The PDK used here is ASAP7 with modified .lib files: the timing, capacitance and power values were changed, while the .lef, .gds and wire RC files are unchanged. All results below are for the modified .lib, and differ from what the original PDK gives.

### src/rtl/snake_game_ctrl.sv
// snake_game_ctrl: button conditioning, direction arbitration and step sequencing
// for the snake datapath (IDLE/RUN/WAIT/OVER).
`default_nettype none

module snake_game_ctrl #(
  parameter int DEBOUNCE_CYC = 120_000,
  parameter int STEP_CYC     = 1_200_000
) (
  input  logic        clk,
  input  logic        rst_n,
  input  logic        btn_up,
  input  logic        btn_left,
  input  logic        btn_right,
  input  logic        btn_down,
  input  logic        step_done,
  input  logic        collision,
  output logic        step,
  output logic [1:0]  dir,
  output logic [1:0]  state,
  output logic        game_over,
  output logic [15:0] steps
);

  localparam int DB_W   = $clog2(DEBOUNCE_CYC + 1);
  localparam int TICK_W = $clog2(STEP_CYC + 1);
  localparam logic [DB_W-1:0]   DB_LAST   = DB_W'(DEBOUNCE_CYC - 1);
  localparam logic [TICK_W-1:0] TICK_LAST = TICK_W'(STEP_CYC - 1);

  typedef enum logic [1:0] {
    ST_IDLE = 2'b00,
    ST_RUN  = 2'b01,
    ST_WAIT = 2'b10,
    ST_OVER = 2'b11
  } state_t;

  state_t state_q, state_nxt;

  // Bit order sets arbitration priority: up, left, right, down.
  logic [3:0] btn_raw;
  logic [3:0] sync1, sync2, db, db_prev, press;
  logic [DB_W-1:0] db_cnt [4];

  assign btn_raw = {btn_down, btn_right, btn_left, btn_up};

  for (genvar i = 0; i < 4; i++) begin : g_btn
    always_ff @(posedge clk or negedge rst_n) begin
      if (!rst_n) begin
        sync1[i]   <= 1'b0;
        sync2[i]   <= 1'b0;
        db[i]      <= 1'b0;
        db_prev[i] <= 1'b0;
        db_cnt[i]  <= '0;
      end else begin
        sync1[i]   <= btn_raw[i];
        sync2[i]   <= sync1[i];
        db_prev[i] <= db[i];
        if (sync2[i] != db[i]) begin
          if (db_cnt[i] == DB_LAST) begin
            db[i]     <= sync2[i];
            db_cnt[i] <= '0;
          end else begin
            db_cnt[i] <= db_cnt[i] + 1'b1;
          end
        end else begin
          db_cnt[i] <= '0;
        end
      end
    end
  end

  assign press = db & ~db_prev;

  logic       any_press;
  logic       accept;
  logic [1:0] req;
  logic [1:0] dir_pend;
  logic [TICK_W-1:0] tick;
  logic       tick_done;

  always_comb begin
    req = 2'b00;
    if (press[0])      req = 2'b01;
    else if (press[1]) req = 2'b10;
    else if (press[2]) req = 2'b00;
    else if (press[3]) req = 2'b11;
  end

  assign any_press = |press;
  assign accept    = any_press && (req != (dir ^ 2'b10));
  assign tick_done = (tick == TICK_LAST);

  always_ff @(posedge clk or negedge rst_n) begin
    if (!rst_n) state_q <= ST_IDLE;
    else        state_q <= state_nxt;
  end

  always_comb begin
    state_nxt = state_q;
    case (state_q)
      ST_IDLE: if (any_press) state_nxt = ST_RUN;
      ST_RUN:  if (tick_done) state_nxt = ST_WAIT;
      ST_WAIT: if (step_done) state_nxt = collision ? ST_OVER : ST_RUN;
      ST_OVER: if (any_press) state_nxt = ST_IDLE;
      default: state_nxt = ST_IDLE;
    endcase
  end

  always_ff @(posedge clk or negedge rst_n) begin
    if (!rst_n) begin
      step     <= 1'b0;
      dir      <= 2'b00;
      dir_pend <= 2'b00;
      tick     <= '0;
      steps    <= 16'h0000;
    end else begin
      step <= 1'b0;
      case (state_q)
        ST_IDLE: begin
          tick <= '0;
          if (any_press) begin
            dir      <= req;
            dir_pend <= req;
            steps    <= 16'h0000;
          end
        end
        ST_RUN: begin
          if (accept) dir_pend <= req;
          if (tick_done) begin
            step <= 1'b1;
            dir  <= dir_pend;
            tick <= '0;
          end else begin
            tick <= tick + 1'b1;
          end
        end
        ST_WAIT: begin
          tick <= '0;
          if (accept) dir_pend <= req;
          if (step_done && !collision && steps != 16'hFFFF)
            steps <= steps + 16'h0001;
        end
        default: ;
      endcase
    end
  end

  assign state     = state_q;
  assign game_over = (state_q == ST_OVER);

endmodule

`default_nettype wire

### config.mk
export PLATFORM = asap7
export DESIGN_NAME = snake_game_ctrl
export DESIGN_NICKNAME = d
export VERILOG_FILES = /design/src/rtl/snake_game_ctrl.sv
export SDC_FILE = /design/constraint.sdc
export NUM_CORES = 1
export LEC_CHECK = 0
export BC_NLDM_LIB_FILES = /design/modified/asap7sc7p5t_AO_RVT_FF_nldm_211120.lib /design/modified/asap7sc7p5t_INVBUF_RVT_FF_nldm_220122.lib /design/modified/asap7sc7p5t_OA_RVT_FF_nldm_211120.lib /design/modified/asap7sc7p5t_SIMPLE_RVT_FF_nldm_211120.lib /design/modified/asap7sc7p5t_SEQ_RVT_FF_nldm_220123.lib
export BUFFER_PORTS_ARGS = -buffer_cell BUFx2_ASAP7_75t_R
export CORE_ASPECT_RATIO = 0.75
export CORE_MARGIN = 1
export CORE_UTILIZATION = 30
export CORNER = BC
export CTS_CLUSTER_SIZE = 24
export DETAILED_ROUTE_END_ITERATION = 7
export PLACE_DENSITY = 0.55
export SLEW_MARGIN = 20
export SYNTH_ARGS = -nofsm -noshare
export SYNTH_HDL_FRONTEND = slang
export SYNTH_SLANG_ARGS = --single-unit
### constraint.sdc
# times in ps, capacitances in fF
create_clock -name clk -period 245 [get_ports clk]
set_input_delay 49 -clock clk [delete_from_list [all_inputs] [get_ports clk]]
set_output_delay 49 -clock clk [all_outputs]
set_load 0.5 [all_outputs]
### asap7_excerpts/config.mk
# From asap7/config.mk (excerpt)
# A value set with ?= is a default, which the design's own settings replace.
export DONT_USE_CELLS          = *x1p*_ASAP7* *xp*_ASAP7*
export DONT_USE_CELLS          += SDF* ICG*
export IO_PLACER_H             ?= M4
export IO_PLACER_V             ?= M5
export PLACE_DENSITY ?= 0.60
export MIN_ROUTING_LAYER       ?= M2
export MIN_CLK_ROUTING_LAYER   ?= M4
export MAX_ROUTING_LAYER       ?= M7
### asap7_excerpts/tech.lef
# From asap7/lef/asap7_tech_1x_201209.lef (excerpt)
LAYER M2
  TYPE ROUTING ;
  DIRECTION HORIZONTAL ;
  WIDTH 0.018 ;
  PITCH 0.045 0.036 ;
END M2
LAYER M3
  TYPE ROUTING ;
  DIRECTION VERTICAL ;
  PITCH 0.036 ;
  WIDTH 0.018 ;
END M3
LAYER M4
  TYPE ROUTING ;
  DIRECTION HORIZONTAL ;
  PITCH 0.048 ;
  WIDTH 0.024 ;
END M4
LAYER M5
  TYPE ROUTING ;
  DIRECTION VERTICAL ;
  PITCH 0.048 ;
  WIDTH 0.024 ;
END M5
LAYER M6
  TYPE ROUTING ;
  DIRECTION HORIZONTAL ;
  PITCH 0.064 ;
  WIDTH 0.032 ;
END M6
LAYER M7
  TYPE ROUTING ;
  DIRECTION VERTICAL ;
  PITCH 0.064 ;
  WIDTH 0.032 ;
  TYPE ROUTING ;
  DIRECTION VERTICAL ;
END M7
# From asap7/lef/asap7sc7p5t_28_R_1x_220121a.lef (excerpt)
SITE asap7sc7p5t
  CLASS CORE ;
  SIZE 0.054 BY 0.270 ;
END asap7sc7p5t
### asap7_excerpts/setRC.tcl
# From asap7/setRC.tcl (excerpt)
# kohm/um and fF/um, for estimates until the routed wires are extracted.
set_layer_rc -layer M2 -resistance 4.62311E-02 -capacitance 1.84542E-01
set_layer_rc -layer M3 -resistance 3.63251E-02 -capacitance 1.53955E-01
set_layer_rc -layer M4 -resistance 2.03083E-02 -capacitance 1.89434E-01
set_layer_rc -layer M5 -resistance 1.93005E-02 -capacitance 1.71593E-01
set_layer_rc -layer M6 -resistance 1.18619E-02 -capacitance 1.76146E-01
set_layer_rc -layer M7 -resistance 1.25311E-02 -capacitance 1.47030E-01
set_wire_rc -signal -resistance 3.23151E-02 -capacitance 1.73323E-01
set_wire_rc -clock -resistance 5.13971E-02 -capacitance 1.44549E-01
### asap7_excerpts/modified/cells.lib
/* modified .lib (not the original values) */
/* Excerpt of the modified library that the flow read. Cells: for some kinds of gate, the type with
   the most instances after synthesis. It also covers part of the worst setup path after synthesis.
   Delay tables are given for some arcs of that path, cut to the rows and columns near its slews and
   loads. Further tables are examples, with their first few index points only. All files have the
   units and conditions of the first. Everything else is left out. */
/* /design/modified/asap7sc7p5t_AO_RVT_FF_nldm_211120.lib (modified) */
library (asap7sc7p5t_AO_RVT_FF_nldm_211120) {
  delay_model : table_lookup;
  capacitive_load_unit (1,ff);
  leakage_power_unit : "1pW";
  time_unit : "1ps";
  voltage_unit : "1V";
  nom_voltage : 0.77;
  lu_table_template (delay_template_7x7_x1) {
    variable_1 : input_net_transition;
    variable_2 : total_output_net_capacitance;
  }
  cell (AO21x1_ASAP7_75t_R) {
    area : 0.08748;
    leakage_power () {
      value : 95.9577;
    }
    pin (Y) {
      direction : output;
      function : "(A1 * A2) + (B)";
      max_capacitance : 46.08;
      timing () {
        related_pin : "A1";
        timing_sense : positive_unate;
        timing_type : combinational;
        cell_rise (delay_template_7x7_x1) {
          index_1 ("5, 10, 20");
          index_2 ("0.72, 1.44, 2.88");
          values ( \
            "13.7822, 16.3247, 20.8787", \
            "14.7635, 17.3102, 21.8581", \
            "16.3883, 18.9815, 23.5779" \
          );
        }
      }
    }
    pin (A1) {
      direction : input;
      capacitance : 0.669609;
    }
    pin (A2) {
      direction : input;
      capacitance : 0.684907;
    }
    pin (B) {
      direction : input;
      capacitance : 0.68522;
    }
  }
}
/* /design/modified/asap7sc7p5t_INVBUF_RVT_FF_nldm_220122.lib (modified) */
library (asap7sc7p5t_INVBUF_RVT_FF_nldm_211120) {
  lu_table_template (delay_template_7x7_x1) {
    variable_1 : input_net_transition;
    variable_2 : total_output_net_capacitance;
  }
  cell (BUFx2_ASAP7_75t_R) {
    area : 0.0729;
    leakage_power () {
      value : 98.2858;
    }
    pin (Y) {
      direction : output;
      function : "A";
      max_capacitance : 92.16;
      timing () {
        related_pin : "A";
        timing_sense : positive_unate;
        timing_type : combinational;
        cell_fall (delay_template_7x7_x1) {
          index_1 ("10, 20");
          index_2 ("2.88, 5.76");
          values ( \
            "10.692, 13.0394", \
            "12.6352, 14.9843" \
          );
        }
      }
    }
    pin (A) {
      direction : input;
      capacitance : 0.634746;
    }
  }
  cell (INVx1_ASAP7_75t_R) {
    area : 0.04374;
    leakage_power () {
      value : 24.7883;
    }
    pin (Y) {
      direction : output;
      function : "!A";
      max_capacitance : 46.08;
      timing () {
        related_pin : "A";
        timing_sense : negative_unate;
        timing_type : combinational;
        cell_rise (delay_template_7x7_x1) {
          index_1 ("5, 10, 20");
          index_2 ("0.72, 1.44, 2.88");
          values ( \
            "5.5599, 7.67398, 11.8137", \
            "7.14212, 9.4742, 13.5953", \
            "9.38125, 12.479, 17.3602" \
          );
        }
      }
    }
    pin (A) {
      direction : input;
      capacitance : 0.608507;
    }
  }
}
/* /design/modified/asap7sc7p5t_OA_RVT_FF_nldm_211120.lib (modified) */
library (asap7sc7p5t_OA_RVT_FF_nldm_211120) {
  lu_table_template (delay_template_7x7_x1) {
    variable_1 : input_net_transition;
    variable_2 : total_output_net_capacitance;
  }
  cell (OAI21x1_ASAP7_75t_R) {
    area : 0.11664;
    leakage_power () {
      value : 68.6809;
    }
    pin (Y) {
      direction : output;
      function : "(!A1 * !A2) + (!B)";
      max_capacitance : 46.08;
      timing () {
        related_pin : "A1";
        timing_sense : negative_unate;
        timing_type : combinational;
        cell_rise (delay_template_7x7_x1) {
          index_1 ("5, 10, 20");
          index_2 ("0.72, 1.44, 2.88");
          values ( \
            "6.55673, 8.20443, 11.3924", \
            "7.85139, 9.47324, 12.671", \
            "10.012, 12.0181, 15.4434" \
          );
        }
      }
    }
    pin (A1) {
      direction : input;
      capacitance : 1.0905;
    }
    pin (A2) {
      direction : input;
      capacitance : 0.94945;
    }
    pin (B) {
      direction : input;
      capacitance : 1.21342;
    }
  }
}
/* /design/modified/asap7sc7p5t_SIMPLE_RVT_FF_nldm_211120.lib (modified) */
library (asap7sc7p5t_SIMPLE_RVT_FF_nldm_250407) {
  lu_table_template (delay_template_7x7) {
    variable_1 : input_net_transition;
    variable_2 : total_output_net_capacitance;
  }
  power_lut_template (power_template_7x7) {
    variable_1 : input_transition_time;
    variable_2 : total_output_net_capacitance;
  }
  cell (AND2x2_ASAP7_75t_R) {
    area : 0.08748;
    pin (Y) {
      direction : output;
      function : "(A * B)";
      max_capacitance : 92.16;
      timing () {
        related_pin : "B";
        timing_sense : positive_unate;
        timing_type : combinational;
        cell_rise (delay_template_7x7) {
          index_1 ("5, 10");
          index_2 ("1.44, 2.88");
          values ( \
            "9.60472, 11.2622", \
            "10.5649, 12.2152" \
          );
        }
      }
    }
    pin (A) {
      direction : input;
      capacitance : 0.565527;
    }
    pin (B) {
      direction : input;
      capacitance : 0.577011;
    }
  }
  cell (AND3x1_ASAP7_75t_R) {
    area : 0.08748;
    cell_leakage_power : 61.2582;
    leakage_power () {
      value : 61.2582;
    }
    pin (Y) {
      direction : output;
      function : "(A * B * C)";
      max_capacitance : 46.08;
      internal_power () {
        related_pin : "C";
        rise_power (power_template_7x7) {
          index_1 ("5, 10, 20");
          index_2 ("0.72, 1.44, 2.88");
          values ( \
            "0.249866, 0.256652, 0.26484", \
            "0.242498, 0.249211, 0.257425", \
            "0.235663, 0.240054, 0.247371" \
          );
        }
      }
    }
    pin (A) {
      direction : input;
      capacitance : 0.653322;
    }
    pin (B) {
      direction : input;
      capacitance : 0.612447;
    }
    pin (C) {
      direction : input;
      capacitance : 0.645417;
    }
  }
  cell (NAND2x1_ASAP7_75t_R) {
    area : 0.08748;
    cell_leakage_power : 81.0553;
    leakage_power () {
      value : 81.0553;
    }
    pin (Y) {
      direction : output;
      function : "(!A) + (!B)";
      max_capacitance : 46.08;
      timing () {
        related_pin : "A";
        timing_sense : negative_unate;
        timing_type : combinational;
        cell_rise (delay_template_7x7) {
          index_1 ("5, 10, 20");
          index_2 ("0.72, 1.44, 2.88");
          values ( \
            "7.83249, 9.85477, 13.7858", \
            "9.48792, 11.5223, 15.4801", \
            "12.4172, 14.8378, 18.9516" \
          );
        }
      }
      internal_power () {
        related_pin : "B";
        rise_power (power_template_7x7) {
          index_1 ("5, 10");
          index_2 ("0.72, 1.44, 2.88");
          values ( \
            "0.256402, 0.28033, 0.302224", \
            "0.233854, 0.254614, 0.278761" \
          );
        }
      }
    }
    pin (A) {
      direction : input;
      capacitance : 1.30557;
    }
    pin (B) {
      direction : input;
      capacitance : 1.30747;
    }
  }
  cell (NOR2x1_ASAP7_75t_R) {
    area : 0.08748;
    cell_leakage_power : 29.3587;
    leakage_power () {
      value : 29.3587;
    }
    pin (Y) {
      direction : output;
      function : "(!A * !B)";
      max_capacitance : 46.08;
      timing () {
        related_pin : "A";
        timing_sense : negative_unate;
        timing_type : combinational;
        cell_rise (delay_template_7x7) {
          index_1 ("5, 10, 20");
          index_2 ("0.72, 1.44");
          values ( \
            "7.20765, 9.21438", \
            "8.5023, 10.5731", \
            "10.1702, 12.6392" \
          );
        }
      }
    }
    pin (A) {
      direction : input;
      capacitance : 0.958707;
    }
    pin (B) {
      direction : input;
      capacitance : 0.971687;
    }
  }
  cell (OR3x1_ASAP7_75t_R) {
    area : 0.08748;
    cell_leakage_power : 67.7102;
    leakage_power () {
      value : 67.7102;
    }
    pin (Y) {
      direction : output;
      function : "(A) + (B) + (C)";
      max_capacitance : 46.08;
    }
    pin (A) {
      direction : input;
      capacitance : 0.542567;
    }
    pin (B) {
      direction : input;
      capacitance : 0.508945;
    }
    pin (C) {
      direction : input;
      capacitance : 0.536402;
    }
  }
  cell (OR4x1_ASAP7_75t_R) {
    area : 0.10206;
    pin (Y) {
      direction : output;
      function : "(A) + (B) + (C) + (D)";
      max_capacitance : 46.08;
      timing () {
        related_pin : "D";
        timing_sense : positive_unate;
        timing_type : combinational;
        cell_fall (delay_template_7x7) {
          index_1 ("20, 40");
          index_2 ("2.88, 5.76");
          values ( \
            "34.6566, 42.407", \
            "37.1121, 44.9286" \
          );
        }
      }
    }
    pin (A) {
      direction : input;
      capacitance : 0.545252;
    }
    pin (B) {
      direction : input;
      capacitance : 0.509325;
    }
    pin (C) {
      direction : input;
      capacitance : 0.508237;
    }
    pin (D) {
      direction : input;
      capacitance : 0.523268;
    }
  }
  cell (TIEHIx1_ASAP7_75t_R) {
    area : 0.04374;
    cell_leakage_power : 0.925385;
    leakage_power () {
      value : 0.925385;
    }
    pin (H) {
      direction : output;
      function : "1";
    }
  }
  cell (XOR2x2_ASAP7_75t_R) {
    area : 0.16038;
    cell_leakage_power : 93.0548;
    leakage_power () {
      value : 93.0548;
    }
    pin (Y) {
      direction : output;
      function : "(A * !B) + (!A * B)";
      max_capacitance : 92.16;
      timing () {
        related_pin : "B";
        timing_sense : non_unate;
        timing_type : combinational;
        cell_rise (delay_template_7x7) {
          index_1 ("10, 20, 40");
          index_2 ("1.44, 2.88");
          values ( \
            "23.1068, 25.4962", \
            "25.8006, 28.1879", \
            "29.8308, 32.2074" \
          );
        }
      }
    }
    pin (A) {
      direction : input;
      capacitance : 0.926118;
    }
    pin (B) {
      direction : input;
      capacitance : 1.00602;
    }
  }
}
/* /design/modified/asap7sc7p5t_SEQ_RVT_FF_nldm_220123.lib (modified) */
library (asap7sc7p5t_SEQ_RVT_FF_nldm_220123) {
  lu_table_template (delay_template_7x7) {
    variable_1 : input_net_transition;
    variable_2 : total_output_net_capacitance;
  }
  power_lut_template (passive_power_template_7x1) {
    variable_1 : input_transition_time;
  }
  cell (DFFASRHQNx1_ASAP7_75t_R) {
    area : 0.37908;
    leakage_power () {
      value : 224.992;
    }
    pin (QN) {
      direction : output;
      function : "IQN";
      max_capacitance : 46.08;
      timing () {
        related_pin : "CLK";
        timing_sense : non_unate;
        timing_type : rising_edge;
        cell_fall (delay_template_7x7) {
          index_1 ("5, 10");
          index_2 ("2.88, 5.76, 11.52");
          values ( \
            "43.4836, 52.4426, 66.8909", \
            "44.9139, 53.8702, 68.3179" \
          );
        }
      }
    }
    pin (CLK) {
      direction : input;
      capacitance : 0.583656;
      internal_power () {
        when : "(!D * !RESETN * !SETN * !QN)";
        rise_power (passive_power_template_7x1) {
          index_1 ("5, 10");
          values ( \
            "0.19401, 0.191203" \
          );
        }
      }
    }
    pin (D) {
      direction : input;
      capacitance : 0.723178;
    }
    pin (RESETN) {
      direction : input;
      capacitance : 0.931374;
    }
    pin (SETN) {
      direction : input;
      capacitance : 1.35077;
    }
    ff (IQN,IQNN) {
      clear : "!SETN";
      clocked_on : "CLK";
      next_state : "!D";
      preset : "!RESETN";
    }
  }
}
Results with the modified .lib:
; Use of the excerpt's cells after synthesis
[synth_cell_usage]
columns = lib_cell, count, total_area_um2
row1 = DFFASRHQNx1, 128, 48.522
row2 = INVx1, 67, 2.931
row3 = AND3x1, 63, 5.511
row4 = NAND2x1, 59, 5.161
row5 = OR3x1, 40, 3.499
row6 = AND2x2, 32, 2.799
row7 = AO21x1, 28, 2.449
row8 = OAI21x1, 25, 2.916
row9 = OR4x1, 23, 2.347
row10 = XOR2x2, 17, 2.726
row11 = BUFx2, 16, 1.166
row12 = NOR2x1, 14, 1.225
row13 = TIEHIx1, 1, 0.044
row14 = other types (19), 110, 12.641
row15 = total, 623, 93.939

; Slew, load and delay along the worst setup path after synthesis
; No wires, ideal clock.
[synth_launch]
kind = flip-flop to flip-flop
launch_clock_arrival_ps = 0.0
[synth_arcs]
columns = lib_cell, pins, edges, input_transition_ps, fanout, load_fF, arc_delay_ps, t_out_ps
row1 = DFFASRHQNx1, CLK to QN, rise to fall, 0.0, 4, 2.95, 42.3, 42.3
row2 = OR5x1, E to Y, fall to fall, 25.3, 1, 0.63, 33.4, 75.6
row3 = BUFx2, A to Y, fall to fall, 10.8, 7, 4.34, 12.0, 87.7
row4 = OR5x1, D to Y, fall to fall, 8.6, 5, 3.46, 40.9, 128.6
row5 = OR4x1, D to Y, fall to fall, 25.0, 4, 2.92, 35.4, 164.0
row6 = OR3x1, C to Y, fall to fall, 20.7, 2, 1.60, 24.9, 188.9
row7 = XOR2x2, B to Y, fall to rise, 12.9, 1, 0.58, 22.4, 211.3
row8 = AND2x2, B to Y, rise to rise, 5.9, 1, 0.72, 9.0, 220.3
[synth_capture]
arrival_ps = 220.3
required_ps = 231.6
path_slack_ps = 11.3

Results with the modified .lib:
==> results.toml <==
[timing]
rsz0062_at_grt = "no"
drv_slew = 0
hold_violations = 0
max_freq_mhz = 4200
setup_tns_ps = 0
finalClockSkew_ps = 5.58
final-setup-viol-count = 0
slew_headroom_pct = 67.9
timing.final.crit_share_pct = 97.3
min_period_ps = 238
tightest_slew_ps = 103

[yosys]
synth_fa_ha_area_share_pct = 0
synth_comb_area_leader = "simple AND/OR/NAND/NOR gates"
synth-simple-area-share_pct = 27.9
synth-compound-area-share_pct = 11.5
yosysMostFrequentCell = "DFFASRHQNx1"
synth_area_um2 = 93.9
synthFlopType = "DFFASRHQNx1"
synth.top_cell.area_share_pct = 51.7
synth_xor_area_share_pct = 4.44
synthTopCellsByCount = "128 x DFFASRHQNx1, 67 x INVx1, 63 x AND3x1, 59 x NAND2x1, 40 x OR3x1"
ys_seq_area_share_pct = 51.7
syn_avg_cell_area_um2 = 0.151
synthCells = 623
synthTopCellsByArea = "DFFASRHQNx1 52%, AND3x1 5.9%, NAND2x1 5.5%, OR3x1 3.7%, INVx1 3.1%"
synth_area_leader_cell = "DFFASRHQNx1"
async_reset_ff_share_pct = 100
ys_ff_latch = 128
ys_types = 32
ys.warnings.count = 1

[detailed_routing]
drtPass1Iterations = 3
vias_per_cell = 6.54
drc = 0
routedWlPerCell_um = 1.72
vias = 6106
ant_nets = 0
drt_iter0_drc = 157
wl_um = 1610

[place]
port-buffer-count = 29
place.gp.congestion = 0.522
dpl.hpwl_um = 1130

[clocking]
clk_pin_slew_ps = 8
cts_hold_buf = 0
htreeDepth = 4
clkLatencyLatePin_ps = 41
cts_sinks = 128
cts_buffer_depth = 2
cts_tree = "built"
root_buffer = "BUFx4"
cts_buffers = 17

[power_and_ir_drop]
peakVddDrop_uv = 3920
power.density_mw_per_mm2 = 9470
leakagePower_nw = 56.4
power_mw = 1.05

[die]
core_um2 = 308
initial_core_util_pct = 30.5
die_w_um = 22.4
io_pins = 30
design.die.area_um2 = 389
dieHeight_um = 17.3
rows = 56

[cells_and_area]
diodes = 0
multi_input_area_um2 = 41.2
fill_cells = 1499
seq_area_um2 = 48.5
nets = 816
drive_gt1_share_pct = 25.2
area_growth_pct = 17.8

[global_route]
grt_max_degree = 41
grt_pass1_vias = 5315
grt-ovfl-total = 0
grtUsageTotal_pct = 5.24
grt_pass1_wl_um = 2640

[setup_path]
cp_max_fo = 9
end_kind = "flip-flop"
crit_arrival_ps = 264
startpoint_type = "flip-flop"
criticalPathCategory = "flip-flop to flip-flop"
cp.required_ps = 271

[run_status]
status = "completed"

[flow_run]
drv_cap = 0

[min_path]
hold_path.class = "primary input to flip-flop"
==> stage by stage <==
stage                     hold WS, ps  instance area [µm²]  cells  worst slack [ps]  utilization, %
final                            3.56                  111    933              6.72            35.9
after CTS                        3.35                  111    933              6.49            35.9
after global routing            0.386                  111    933              1.95            35.9
after detailed placement         29.9                  106    901              5.09            34.5
after global placement           29.6                  106    901              7.07            34.5
after floorplan                  29.4                 99.5    750              11.3               -
==> state kept, by name, indices dropped and copies added, names as in the netlist <==
| name | cells |
|---|---|
| db_cnt | 68 |
| tick | 21 |
| steps | 16 |
| db | 4 |
| db_prev | 4 |
| sync1 | 4 |
| sync2 | 4 |
| dir | 2 |
| dir_pend | 2 |
| state | 2 |
| step | 1 |
==> layout make-up <==
cell class / instances / area share (%)
clock buffer: 17 / 3.04
clock inverter: 15 / 1.03
inverter: 67 / 2.65
multi-input combinational: 410 / 37.2
sequential: 128 / 43.9
tap: 112 / 2.95
tie: 128 / 5.06
timing repair buffer: 56 / 4.15
==> critical path: stages, from the launching register on <==
cell,delay (ps)
DFFASRHQNx1,39
OR4x1,34
OR5x1,43
OR4x2,42
OR3x4,35
XOR2x2,22
AND2x2,9
==> placed cells by master, fill, tap and decap left out, types with 28 or more instances in the layout <==
| cell | netlist | final |
|---|---|---|
| AND2x2 | 32 | 32 |
| DFFASRHQNx1 | 128 | 128 |
| AND3x1 | 63 | 63 |
| TIEHIx1 | 1 | 128 |
| OR2x2 | 28 | 28 |
| AO21x1 | 28 | 28 |
| OR3x1 | 40 | 40 |
| INVx1 | 67 | 69 |
| NAND2x1 | 59 | 59 |
| BUFx2 | 16 | 29 |
==> worst paths after layout <==
kind	slack [ps]	to	from	cells after the start
hold / removal	4	sync1[3]	btn_down	1
max in group asynchronous	162	tick[7]	rst_n	2
hold reg to reg	30	sync2[1]	sync1[1]	1
setup / recovery	7	tick[15]	tick[3]	6
setup reg to reg	7	tick[15]	tick[3]	6
min in group asynchronous	21	steps[8]	rst_n	1
==> logic make-up (layout without fill, tap and decap cells) <==
group,after synthesis,after routing
xor+xnor,26,26
simple gates,287,287
other cells,1,128
compound gates,97,97
flops,128,128
buf+inv,84,155
==> where the power goes <==
part | leakage [nW] | internal [mW] | switching [mW]
logic | 36.5 | 0.0181 | 0.0542
registers | 15.8 | 0.282 | 0.00777
clock network | 4.22 | 0.312 | 0.374
==> what timing repair did <==
item / in CTS / in global routing
endpoints found under the hold margin: 0 / 0
setup endpoints to repair: 0 / 1
setup buffers: 0 / 0
resized for setup: 0 / 1
==> routing by layer <==
| layer | track usage, % | routed length [µm] |
|---|---|---|
| M2 | 14.0 | 793 |
| M3 | 8.53 | 683 |
| M4 | 1.85 | 88 |
| M5 | 1.74 | 39 |
| M6 | 0 | 0 |
| M7 | 0 | 0 |
No activity file was read; power rests on OpenSTA's default activity.
